$ cat config.mk
export PLATFORM = ihp-sg13g2
export DESIGN_NAME = lv2_buf_sched
export DESIGN_NICKNAME = d
export VERILOG_FILES = /design/src/rtl/lv2_buf_sched.sv
export SDC_FILE = /design/constraint.sdc
export NUM_CORES = 1
export LEC_CHECK = 0
export ABC_AREA = 1
export BUFFER_PORTS_ARGS = -buffer_cell sg13g2_buf_2
export CORE_ASPECT_RATIO = 1.5
export CORE_UTILIZATION = 40
export DETAILED_ROUTE_END_ITERATION = 8
export PLACE_DENSITY = 0.7
export SLEW_MARGIN = 20
export SYNTH_ARGS = -nofsm -noshare
export SYNTH_HDL_FRONTEND = slang
export SYNTH_SLANG_ARGS = --single-unit
$ cat constraint.sdc
create_clock -name clk -period 6.5 [get_ports clk]
set_clock_uncertainty 0.1 [all_clocks]
set_input_delay 0.975 -clock clk [delete_from_list [all_inputs] [get_ports clk]]
set_output_delay 0.975 -clock clk [all_outputs]
set_load 0.1 [all_outputs]
$ cat src/rtl/lv2_buf_sched.sv
// Level-2 buffer accept scheduler: grants L1 requests, times the L1A pulse and dead time,
// tracks slot occupancy and keeps run statistics. Optional macro LIVE_GATE_EN gates requests by in_live.
module lv2_buf_sched #(
  parameter int unsigned DEPTH     = 8,
  parameter int unsigned L1A_WIDTH = 2,
  parameter int unsigned DEAD_TIME = 4
) (
  input  logic        clk,
  input  logic        rst_n,
  input  logic        in_live,
  input  logic        lv1_req,
  input  logic        lv2_done,
  output logic        lv1a,
  output logic        lv2_buffer_full,
  output logic [7:0]  occupancy,
  output logic        lv2_underflow,
  output logic [31:0] lv1a_cnt,
  output logic [31:0] lv2_rej_cnt,
  output logic [31:0] dead_rej_cnt
);

  localparam int unsigned TMAX      = (L1A_WIDTH > DEAD_TIME) ? L1A_WIDTH : DEAD_TIME;
  localparam int unsigned TW        = (TMAX > 1) ? $clog2(TMAX + 1) : 1;
  localparam int unsigned ISSUE_LD  = L1A_WIDTH - 1;
  localparam int unsigned DEAD_LD   = (DEAD_TIME > 0) ? DEAD_TIME - 1 : 0;

  typedef enum logic [1:0] {
    IDLE  = 2'd0,
    ISSUE = 2'd1,
    DEAD  = 2'd2
  } state_e;

  state_e        state_q, state_d;
  logic [TW-1:0] timer_q, timer_d;
  logic          lv1a_q, lv1a_d;
  logic          full_q, full_d;
  logic          uflow_q, uflow_d;
  logic          pre_live_q;
  logic [7:0]    occ_q, occ_d;
  logic [31:0]   acc_q, acc_d;
  logic [31:0]   frej_q, frej_d;
  logic [31:0]   drej_q, drej_d;

  logic req;
  logic grant;
  logic full_rej;
  logic dead_rej;
  logic live_rise;

  function automatic logic [31:0] sat_inc(input logic [31:0] v);
    return (v == '1) ? v : v + 32'd1;
  endfunction

`ifdef LIVE_GATE_EN
  assign req = lv1_req & in_live;
`else
  assign req = lv1_req;
`endif

  assign live_rise = ~pre_live_q & in_live;
  // Dead-time rejection wins over buffer-full: any non-IDLE state refuses first.
  assign grant     = req && (state_q == IDLE) && !full_q;
  assign full_rej  = req && (state_q == IDLE) &&  full_q;
  assign dead_rej  = req && (state_q != IDLE);

  always_ff @(posedge clk or negedge rst_n) begin
    if (!rst_n) begin
      state_q <= IDLE;
      timer_q <= '0;
    end else begin
      state_q <= state_d;
      timer_q <= timer_d;
    end
  end

  always_comb begin
    state_d = state_q;
    timer_d = timer_q;
    unique case (state_q)
      IDLE: begin
        if (grant) begin
          state_d = ISSUE;
          timer_d = TW'(ISSUE_LD);
        end
      end
      ISSUE: begin
        if (timer_q == '0) begin
          if (DEAD_TIME == 0) begin
            state_d = IDLE;
          end else begin
            state_d = DEAD;
            timer_d = TW'(DEAD_LD);
          end
        end else begin
          timer_d = timer_q - TW'(1);
        end
      end
      DEAD: begin
        if (timer_q == '0) begin
          state_d = IDLE;
        end else begin
          timer_d = timer_q - TW'(1);
        end
      end
      default: begin
        state_d = IDLE;
        timer_d = '0;
      end
    endcase
  end

  // lv1a is registered from the next state so it rises the cycle after the grant.
  always_comb begin
    lv1a_d = (state_d == ISSUE);
  end

  always_comb begin
    occ_d   = occ_q;
    uflow_d = uflow_q;
    if (grant && !lv2_done) begin
      occ_d = occ_q + 8'd1;
    end else if (!grant && lv2_done) begin
      if (occ_q != '0) begin
        occ_d = occ_q - 8'd1;
      end else begin
        uflow_d = 1'b1;
      end
    end
    full_d = (occ_d == 8'(DEPTH));
  end

  // Clear on the live rising edge first, then count this cycle's event on top.
  always_comb begin
    acc_d  = live_rise ? '0 : acc_q;
    frej_d = live_rise ? '0 : frej_q;
    drej_d = live_rise ? '0 : drej_q;
    if (grant)    acc_d  = sat_inc(acc_d);
    if (full_rej) frej_d = sat_inc(frej_d);
    if (dead_rej) drej_d = sat_inc(drej_d);
  end

  always_ff @(posedge clk or negedge rst_n) begin
    if (!rst_n) begin
      lv1a_q     <= 1'b0;
      full_q     <= 1'b0;
      uflow_q    <= 1'b0;
      occ_q      <= '0;
      pre_live_q <= 1'b0;
      acc_q      <= '0;
      frej_q     <= '0;
      drej_q     <= '0;
    end else begin
      lv1a_q     <= lv1a_d;
      full_q     <= full_d;
      uflow_q    <= uflow_d;
      occ_q      <= occ_d;
      pre_live_q <= in_live;
      acc_q      <= acc_d;
      frej_q     <= frej_d;
      drej_q     <= drej_d;
    end
  end

  assign lv1a            = lv1a_q;
  assign lv2_buffer_full = full_q;
  assign occupancy       = occ_q;
  assign lv2_underflow   = uflow_q;
  assign lv1a_cnt        = acc_q;
  assign lv2_rej_cnt     = frej_q;
  assign dead_rej_cnt    = drej_q;

endmodule

==> qor.yml, run 1 <==
critical_path:
  rr_endpoint: "lv2_rej_cnt[27]"
  worst_setup_path_end_kind: "register"
  r2r-start: "pre_live_q"
  crit_type: "in2reg"
  cp_max_fo: 8
  worstPathArrival_ns: 3.50
  worstPathRequired_ns: 6.57
  r2r_slack_ns: 3.61
  r2r_cells: 17
  cp-start-kind: "input pin"
die:
  rows: 53
  die_area_mm2: 0.0413
  coreArea_mm2: 0.0273
  die-width_um: 172
  io_pins: 112
  taps: 0
  start_util: 0.412
  die_y_um: 240
synth:
  netlist.area_leader.share: 0.488
  synth.avg_cell_area_um2: 13.9
  syn-num-nets: 813
  syn-cell-area_mm2: 0.0112
  synth_top_cell_by_area: "dfrbpq_1"
  yosysWarnings: 1
  seq_area_frac_synth: 0.488
  synth_seq_cells: 112
  synth_cells: 808
  synthDistinctLibCells: 30
  synth_area_leaders: "dfrbpq_1, nand2_1, nor2_1"
placed_design:
  io_buffers: 111
  gp_congestion: 0.519
  dp_hpwl_um: 18900
finish:
  multi_input_area_mm2: 0.00488
  syn_to_final_growth_pct: 17.1
  final_util: 0.482
  regArea_mm2: 0.00549
  n_fill_cell: 1671
  fin_nets: 968
  n_antenna_cell: 0
  layout-drive-gt1-share: 0.157
sta:
  drv_slew: 0
  fmax_mhz: 292
  rsz0062_at_grt: "false"
  max_slew.worst_pin.slew_ns: 0.399
  drv_fanout: 1
  setup_viol: 0
  maxSlewHeadroom: 0.841
  finalHoldViolCount: 0
  fin_crit_sh: 0.528
  period_needed_ns: 3.43
  setup_tns_ns: 0
detailed_routing:
  detail-route-antenna-nets: 0
  num_vias: 5630
  dr.first_iter.drc_count: 234
  vias_per_cell: 5.86
  firstDrtPassIters: 4
  wl_per_cell_um: 24.5
  drcViolationCount: 0
  routed_wl_um: 23600
power:
  p_leak_nw: 940
  p_total_mw: 1.92
  powerDensity_mw_per_mm2: 146
  vdd_ir_drop_max_mv: 6.87
run_status:
  status: "finished with violations"
  violations: "max-fanout violations"
clocking:
  htree_levels: 4
  path_clk_slew_ns: 0.03
  cts_tree: "built"
  clockBufferDepth: 2
  clock_latency_ns: 0.30
  cts_root_buffer: "buf_8"
  cts_buffers: 17
  hold_buffers: 0
  cts_sinks: 112
  postCtsSetupBuffers: 0
  cts_resized: 0
global_routing:
  grt_pass1_wl_um: 37000
  gr-total-overflow: 0
  grt.total_usage: 0.0779
  grt_pass1_vias: 5627
  antenna_found_initial: 0
  grt_max_degree: 17
min_path:
  hold_class: "reg2reg"
  holdPathEnd: "timer_q[2]"
  hold_start: "timer_q[2]"
  hold_depth: 1
flow_run:
  cap_violations: 0
[power breakdown]
part | internal (mW) | switching [mW]
Sequential | 1.00 | 0.0295
Combinational | 0.0726 | 0.254
Clock | 0.368 | 0.195
Total | 1.44 | 0.478
[worst max-delay path: stages]
cell and delay [ns]:
buf_2 0.06, nand2_2 0.04, buf_1 0.18, buf_1 0.21, buf_1 0.18, buf_1 0.14
buf_1 0.15, buf_1 0.18, nand2_1 0.11, nor3_2 0.17, nand4_1 0.34, nor3_1 0.25
nand2_1 0.11, inv_1 0.11, and3_1 0.15, nand2b_1 0.08, nand3_1 0.06
[metal layers]
layer / up-vias / track usage / routed length (µm)
Metal1: 2982 / - / -
Metal2: 2510 / 0.206 / 13200
Metal3: 138 / 0.113 / 9520
Metal4: 0 / 0.000744 / 841
Metal5: - / 0 / 0
[synthesized netlist by cell type]
| master | n |
|---|---|
| nand2_1 | 134 |
| inv_1 | 128 |
| dfrbpq_1 | 112 |
| nor2_1 | 108 |
| o21ai_1 | 59 |
| nand3_1 | 45 |
| nor3_1 | 31 |
| a21oi_1 | 29 |
| xnor2_1 | 26 |
| nand4_1 | 17 |
| buf_1 | 15 |
| nor2b_1 | 14 |
| nor4_1 | 13 |
| a22oi_1 | 12 |
| nand2b_1 | 11 |
| xor2_1 | 8 |
| nor2_2 | 7 |
| and3_1 | 6 |
| nand2_2 | 5 |
| nor3_2 | 5 |
| and2_1 | 4 |
| buf_2 | 4 |
| inv_2 | 4 |
| nand3b_1 | 3 |
| a21o_1 | 2 |
| or2_1 | 2 |
| buf_4 | 1 |
| nand2b_2 | 1 |
| nor4_2 | 1 |
| or3_1 | 1 |
[cells in the final DEF, fill, tap and decap left out]
cell type  count
nor3_2         5
nor2_2         7
nand4_1       17
nor2_1       108
a22oi_1       12
buf_2        111
nand2b_2       1
inv_2          4
and3_1         6
a21o_1         2
xor2_1         8
and2_1         4
nand3b_1       3
buf_8          1
nor4_1        13
xnor2_1       26
nand2_1      134
inv_1        128
nand3_1       45
o21ai_1       59
dfrbpq_1     112
nor3_1        31
nand2_2        5
or3_1          1
a21oi_1       29
buf_16        16
nand2b_1      11
or2_1          2
nor2b_1       14
buf_1         45
nor4_2         1
[stage by stage]
stage / cells / worst slack, ns / area, µm² / hold WS, ns
after floorplan: 808 / 3.71 / 11200 / 0.157
after global placement: 944 / 2.90 / 12400 / 0.166
after detailed placement: 944 / 2.79 / 12400 / 0.170
after CTS: 961 / 3.08 / 13200 / 0.179
after global routing: 961 / 2.79 / 13200 / 0.200
final: 961 / 3.07 / 13200 / 0.178
[sequential cells by signal, indices dropped and copies added (netlist names)]
name / count
dead_rej_cnt: 32
lv1a_cnt: 32
lv2_buffer_full: 1
lv2_rej_cnt: 32
lv2_underflow: 1
occupancy: 8
pre_live_q: 1
state_q: 2
timer_q: 3
[cell type report]
cell class | count | area share
Clock buffer | 17 | 0.0569
Sequential cell | 112 | 0.417
Multi-Input combinational cell | 544 | 0.370
Timing Repair Buffer | 156 | 0.101
Inverter | 132 | 0.0551
[worst max-delay path by stage]
stage | startpoint | endpoint | slack, ns | cells past startpoint
3_5_place_dp | in_live | lv2_rej_cnt[27] | 2.79 | 17
3_3_place_gp | in_live | lv2_rej_cnt[27] | 2.90 | 16
6_report | in_live | lv2_rej_cnt[27] | 3.07 | 17
5_1_grt | in_live | lv2_rej_cnt[27] | 2.79 | 16
2_1_floorplan | lv1_req | lv1a_cnt[30] | 3.71 | 17
4_1_cts | in_live | lv2_rej_cnt[15] | 3.08 | 16
[cells by family (layout without fill, tap and decap cells)]
logic type / after synthesis / in the layout / share of synthesized area
xor+xnor: 34 / 34 / 0.0439
compound gates: 102 / 102 / 0.0848
flops: 112 / 112 / 0.488
buf+inv: 152 / 305 / 0.0787
simple gates: 408 / 408 / 0.305
Note: power is estimated with default switching activity, not from simulation.
==> run 2, diff against run 1 <==
Settings changed: ABC_AREA 1 to 0, PLACE_DENSITY 0.7 to 0.72.
Clock period 6.5 ns to 3.1 ns, I/O delays scaled along.
==> run 2 against run 1 <==
Compared with the run above: the flow still finishes with violations (max-fanout violations); die area is 0.16% higher; critical path depth is 8 lower; sequential share of layout area is 0.56 points higher; clock power is 110% higher.
==> qor.yml, run 2 <==
synth:
  yosysWarnings: 1  # unchanged
  syn-num-nets: 686  # -16%
  synth.most_common_cell: "dfrbpq_1"
  synth_cells: 681  # -16%
  synthDistinctLibCells: 35  # +17%
  synthFlopType: "dfrbpq_1"
  synth_area_leaders: "dfrbpq_1, o21ai_1, xor2_1"
  seq_area_frac_synth: 0.487  # -0.000957
  synth_commonest_cells: "dfrbpq_1, nand2_1, o21ai_1, xor2_1, nand3_1"
  synth.avg_cell_area_um2: 16.6  # +19%
  synth_seq_cells: 112  # unchanged
  syn-cell-area_mm2: 0.0113  # +0.19%
  netlist.area_leader.share: 0.487  # -0.000957
  synth_top_cell_by_area: "dfrbpq_1"
placed_design:
  dp_hpwl_um: 17700  # -6.4%
  gp_congestion: 0.516  # -0.56%
  io_buffers: 111  # unchanged
  place_inst: 801  # -15%
  post_dp_cell_area_mm2: 0.0122  # -1.4%
  place_ws_ns: 0.704  # -2.09 ns
power:
  power.internal_mw: 3.06  # +110%
  pwr-share-comb: 0.180  # +0.010
  power_frac_seq: 0.534  # -0.003
  p_total_mw: 4.07  # +110%
  vdd_ir_drop_max_mv: 5.97  # -13%
  clockPowerShare: 0.286  # -0.007
  p_sw_mw: 1.00  # +110%
  sw_frac_of_total: 0.247  # -0.00151
  powerDensity_mw_per_mm2: 313  # +110%
  p_leak_nw: 997  # +6.1%
detailed_routing:
  dr_wl_metal4_um: 507  # -40%
  detail-route-antenna-nets: 0  # unchanged
  drcViolationCount: 0  # unchanged
  dr.first_iter.drc_count: 321  # +37%
  routed_wl_um: 22500  # -4.6%
  wl_per_cell_um: 27.5  # +12%
  wl_metal2_um: 13100  # -0.78%
  num_vias: 5215  # -7.4%
  vias_per_cell: 6.38  # +8.8%
  firstDrtPassIters: 4  # unchanged
  wl_metal3_um: 8880  # -6.8%
clocking:
  htree_levels: 4  # unchanged
  postCtsSetupBuffers: 0  # unchanged
  cts_sinks: 112  # unchanged
  clockBufferDepth: 2  # unchanged
  cts_root_buffer: "buf_8"
  cts_tree: "built"
  cts_buffers: 17  # unchanged
  clock_latency_ns: 0.30  # about the same
  path_clk_slew_ns: 0.03  # about the same
  hold_buffers: 0  # unchanged
  cts_resized: 0  # unchanged
finish:
  layout_common_cells: "dfrbpq_1, buf_2, nand2_1"
  final_util: 0.465  # -0.0168
  fin_area_mm2: 0.0130  # -1.3%
  fin_nets: 825  # -15%
  n_antenna_cell: 0  # unchanged
  fin_cells: 818  # -15%
  regArea_mm2: 0.00549  # unchanged
  n_fill_cell: 1676  # +0.30%
  syn_to_final_growth_pct: 15.3
  multi_input_area_mm2: 0.00522  # +7.1%
  layout-drive-gt1-share: 0.177  # +0.0201
sta:
  rsz0062_at_grt: "false"
  max_slew.worst_pin.slew_ns: 0.348  # -0.0514 ns
  hold_slack_ns: 0.167  # -0.0108 ns
  drv_slew: 0  # unchanged
  setup_tns_ns: 0  # unchanged
  period_needed_ns: 2.13
  setup_slack_ns: 0.972  # -2.10 ns
  fmax_mhz: 470
  setup_viol: 0  # unchanged
  drv_fanout: 1  # unchanged
  finalHoldViolCount: 0  # unchanged
  maxSlewHeadroom: 0.861  # +0.0205
  fin_crit_sh: 0.686
die:
  start_util: 0.404  # -0.00827
  die_y_um: 241  # about the same
  die-width_um: 172  # about the same
  coreArea_mm2: 0.0279  # +2.2%
  rows: 54  # +1.9%
  die_area_mm2: 0.0414  # +0.16%
  io_pins: 112  # unchanged
  taps: 0  # unchanged
global_routing:
  grt.total_usage: 0.0733  # -0.00462
  grt_pass1_wl_um: 35000  # -5.5%
  gr-total-overflow: 0  # unchanged
  antenna_found_initial: 0  # unchanged
  grt_pass1_vias: 5032  # -11%
  grt_max_degree: 17  # unchanged
critical_path:
  crit_type: "reg2reg"
  cp_max_fo: 8  # unchanged
  cp-start-kind: "register"
  worstPathArrival_ns: 2.20  # -1.30 ns
  worstPathRequired_ns: 3.17  # -3.40 ns
  worst_setup_path_end_kind: "register"
flow_run:
  cap_violations: 0  # unchanged
run_status:
  violations: "max-fanout violations"
  status: "finished with violations"
min_path:
  hold_class: "in2reg"
-- run 2: worst paths after layout --
path	from	to	slack (ns)	cells past startpoint
hold / removal	in_live	pre_live_q	0.17	1
min in group asynchronous	rst_n	lv1a_cnt[19]	0.32	1
setup / recovery	pre_live_q	lv1a_cnt[22]	0.97	9
max in group asynchronous	rst_n	dead_rej_cnt[23]	1.86	4
hold reg to reg	lv2_rej_cnt[31]	lv2_rej_cnt[31]	0.20	2
setup reg to reg	pre_live_q	lv1a_cnt[22]	0.97	9
-- run 2: per-layer routing --
layer,vias to the layer above,share of wire,track usage
Metal3,77,0.40,0.101
Metal5,-,0,0
Metal4,0,0.023,0.00117
Metal2,2403,0.58,0.200
Metal1,2735,-,-
-- run 2: worst max-delay path, stage by stage, from the launching register on --
cell,delay (ns)
dfrbpq_1,0.18
nand2b_2,0.12
buf_1,0.16
nand4_1,0.29
nor4_2,0.38
buf_1,0.20
buf_1,0.19
nand4_1,0.15
xor2_1,0.13
o21ai_1,0.09
-- run 2: cell families after synthesis --
group	count (synthesis)	share of synthesized area
and+or+nand+nor	303	0.260
AOI/OAI and AO/OA	114	0.0930
DFF	112	0.487
xor gates and xnor gates	72	0.0927
buffers and inverters	69	0.0499
muxes	11	0.0177
-- run 2: cell type report --
type	count	area share
Multi-Input combinational cell	500	0.402
Inverter	19	0.00796
Sequential cell	112	0.422
Clock buffer	17	0.0576
Timing Repair Buffer	170	0.111
-- run 2: power by group through the flow --
stage	Sequential, mW	Clock (mW)	Combinational (mW)
floorplan	2.44	0	0.327
global placement	2.19	0	0.730
detailed placement	2.19	0	0.734
CTS	2.17	1.19	0.734
global route	2.18	1.24	0.785
finish	2.17	1.17	0.731
==> run 3, diff against run 2 <==
Settings changed: ABC_AREA 0 to 1, PLACE_DENSITY 0.72 to 0.7.
Clock period 3.1 ns to 2 ns, I/O delays scaled along.
==> run 3 against run 2 <==
Compared with the run above: the run still ends with max-fanout violations unresolved; critical path depth up 5; non-clock buffer count up 180; combinational power up 57%.
==> qor.yml, run 3 (synthesis results as in run 1) <==
die:
  start_util: 0.412  # +0.00827
  die_area_mm2: 0.0413  # -0.16%
  coreArea_mm2: 0.0273  # -2.2%
  die_y_um: 240  # about the same
  taps: 0  # unchanged
  io_pins: 112  # unchanged
  rows: 53  # -1.9%
  die-width_um: 172  # about the same
critical_path:
  r2r_cells: 14  # +5
  crit_type: "reg2reg"
  cp-start-kind: "register"
  worst_setup_path_end_kind: "register"
  r2r-start: "state_q[0]"
  cp_max_fo: 5  # -3
  rr_endpoint: "lv2_rej_cnt[30]"
  worstPathRequired_ns: 2.08  # -1.09 ns
  worstPathArrival_ns: 2.05  # -0.15 ns
  r2r_slack_ns: 0.03  # -0.94 ns
placed_design:
  io_buffers: 111  # unchanged
  post_dp_cell_area_mm2: 0.0140  # +14%
  dp_hpwl_um: 21100  # +19%
  gp_congestion: 0.499  # -3.4%
sta:
  fin_crit_sh: 0.984  # +0.298
  max_slew.worst_pin.slew_ns: 0.243  # -0.105 ns
  fmax_mhz: 508  # +8.1%
  rsz0062_at_grt: "true"
  period_needed_ns: 1.97  # -0.160 ns
  maxSlewHeadroom: 0.903  # +0.0421
  drv_fanout: 1  # unchanged
  finalHoldViolCount: 0  # unchanged
  setup_viol: 0  # unchanged
  drv_slew: 0  # unchanged
clocking:
  cts_root_buffer: "buf_8"
  cts_sinks: 112  # unchanged
  cts_buffers: 17  # unchanged
  clock_latency_ns: 0.30  # about the same
  path_clk_slew_ns: 0.03  # about the same
  htree_levels: 4  # unchanged
  clockBufferDepth: 2  # unchanged
  cts_tree: "built"
min_path:
  hold_class: "in2async"
detailed_routing:
  dr_wl_metal4_um: 1190  # +130%
  routed_wl_um: 26200  # +17%
  firstDrtPassIters: 5  # +1
  wl_metal3_um: 10000  # +13%
  vias_per_cell: 5.50  # -14%
  num_vias: 6440  # +23%
  wl_metal2_um: 15000  # +15%
  drcViolationCount: 0  # unchanged
  wl_per_cell_um: 22.4  # -18%
  dr.first_iter.drc_count: 433  # +35%
  detail-route-antenna-nets: 0  # unchanged
finish:
  n_antenna_cell: 0  # unchanged
  n_fill_cell: 1546  # -7.8%
  fin_area_mm2: 0.0152  # +17%
  final_util: 0.557  # +0.0916
  layout_common_cells: "buf_1, inv_1, nand2_1"
  layout-drive-gt1-share: 0.212  # +0.0347
  layout_commonest_cell: "buf_1"
  syn_to_final_growth_pct: 35.3
  fin_nets: 1162  # +41%
global_routing:
  grt_pass1_wl_um: 40600  # +16%
  grt_max_degree: 17  # unchanged
  gr-total-overflow: 0  # unchanged
  grt_pass1_vias: 6294  # +25%
  antenna_found_initial: 0  # unchanged
  grt.total_usage: 0.0850  # +0.0117
power:
  p_leak_nw: 839  # -16%
  vdd_ir_drop_max_mv: 7.03  # +18%
  powerDensity_mw_per_mm2: 426  # +36%
run_status:
  status: "finished with violations"
  violations: "max-fanout violations"
flow_run:
  cap_violations: 0  # unchanged
==> run 3: cell count changes in the layout (fill, tap and decap cells not counted), moves of 25 or more <==
cell and delta:
nand2_1 +41, dfrbpq_1 -25, dfrbpq_2 +25, xor2_1 -36
nor2_1 +78, buf_1 +163, inv_1 +106
==> run 3: worst max path at each step <==
stage	startpoint	slack, ns	to
after detailed placement	in_live	-0.18	dead_rej_cnt[8]
after CTS	pre_live_q	0.004	dead_rej_cnt[30]
after global placement	lv1_req	-0.12	lv1a_cnt[29]
final	state_q[0]	0.03	lv2_rej_cnt[30]
after floorplan	lv2_buffer_full	-0.15	lv1a_cnt[30]
after global routing	pre_live_q	-0.12	lv1a_cnt[30]
==> run 3: timing repair <==
action / in CTS / in global routing
setup buffers: 2 / 21
endpoints found under the setup margin: 10 / 95
gates resized for setup: 2 / 35
hold buffers: 1 / 0
endpoints found under the hold margin: 1 / 0
pin swaps: 2 / 31
==> run 3: per-layer routing <==
metal / track usage / vias up / part of all wire
Metal1: - / 3406 / -
Metal2: 0.232 / 2848 / 0.57
Metal3: 0.118 / 184 / 0.38
Metal4: 0.000956 / 2 / 0.045
Metal5: 0 / - / 0.00011
==> run 3: area by class of cell <==
cell class	count	area [µm²]	share of cell area
flip-flops and latches	112	5530	0.364
multi-input cells	544	5100	0.335
repair buffers	350	2980	0.196
clock buffers	32	858	0.0564
inverters	132	742	0.0488
==> run 3: critical path, cell delays in order, from the launching register on <==
cell and delay (ns):
dfrbpq_2 0.20, nor2_2 0.07, nand3_1 0.09, buf_4 0.11, nor3_2 0.10, nand4_1 0.17, nor3_2 0.11, nand4_1 0.13
buf_4 0.12, nor3_2 0.11, nand4_1 0.16, nor3_2 0.19, nand2_1 0.09, nand2_1 0.04, nand3_1 0.06
==> run 3: power breakdown <==
group | total, mW | internal, mW | switching (mW)
Sequential | 3.38 | 3.27 | 0.102
Clock | 1.95 | 1.28 | 0.664
Combinational | 1.15 | 0.298 | 0.856
Total | 6.48 | 4.85 | 1.62
==> run 3: through the flow <==
stage,total power [mW],cells,TNS [ns],setup WS (ns),hold slack (ns)
6_report,6.48,1170,0,0.0322,0.156
3_5_place_dp,4.54,1114,-7.82,-0.180,0.179
2_1_floorplan,4.20,808,-1.37,-0.154,0.157
4_1_cts,6.50,1149,0,0.00380,0.153
5_1_grt,6.70,1170,-4.82,-0.124,0.150
3_3_place_gp,4.52,1114,-4.56,-0.116,0.167
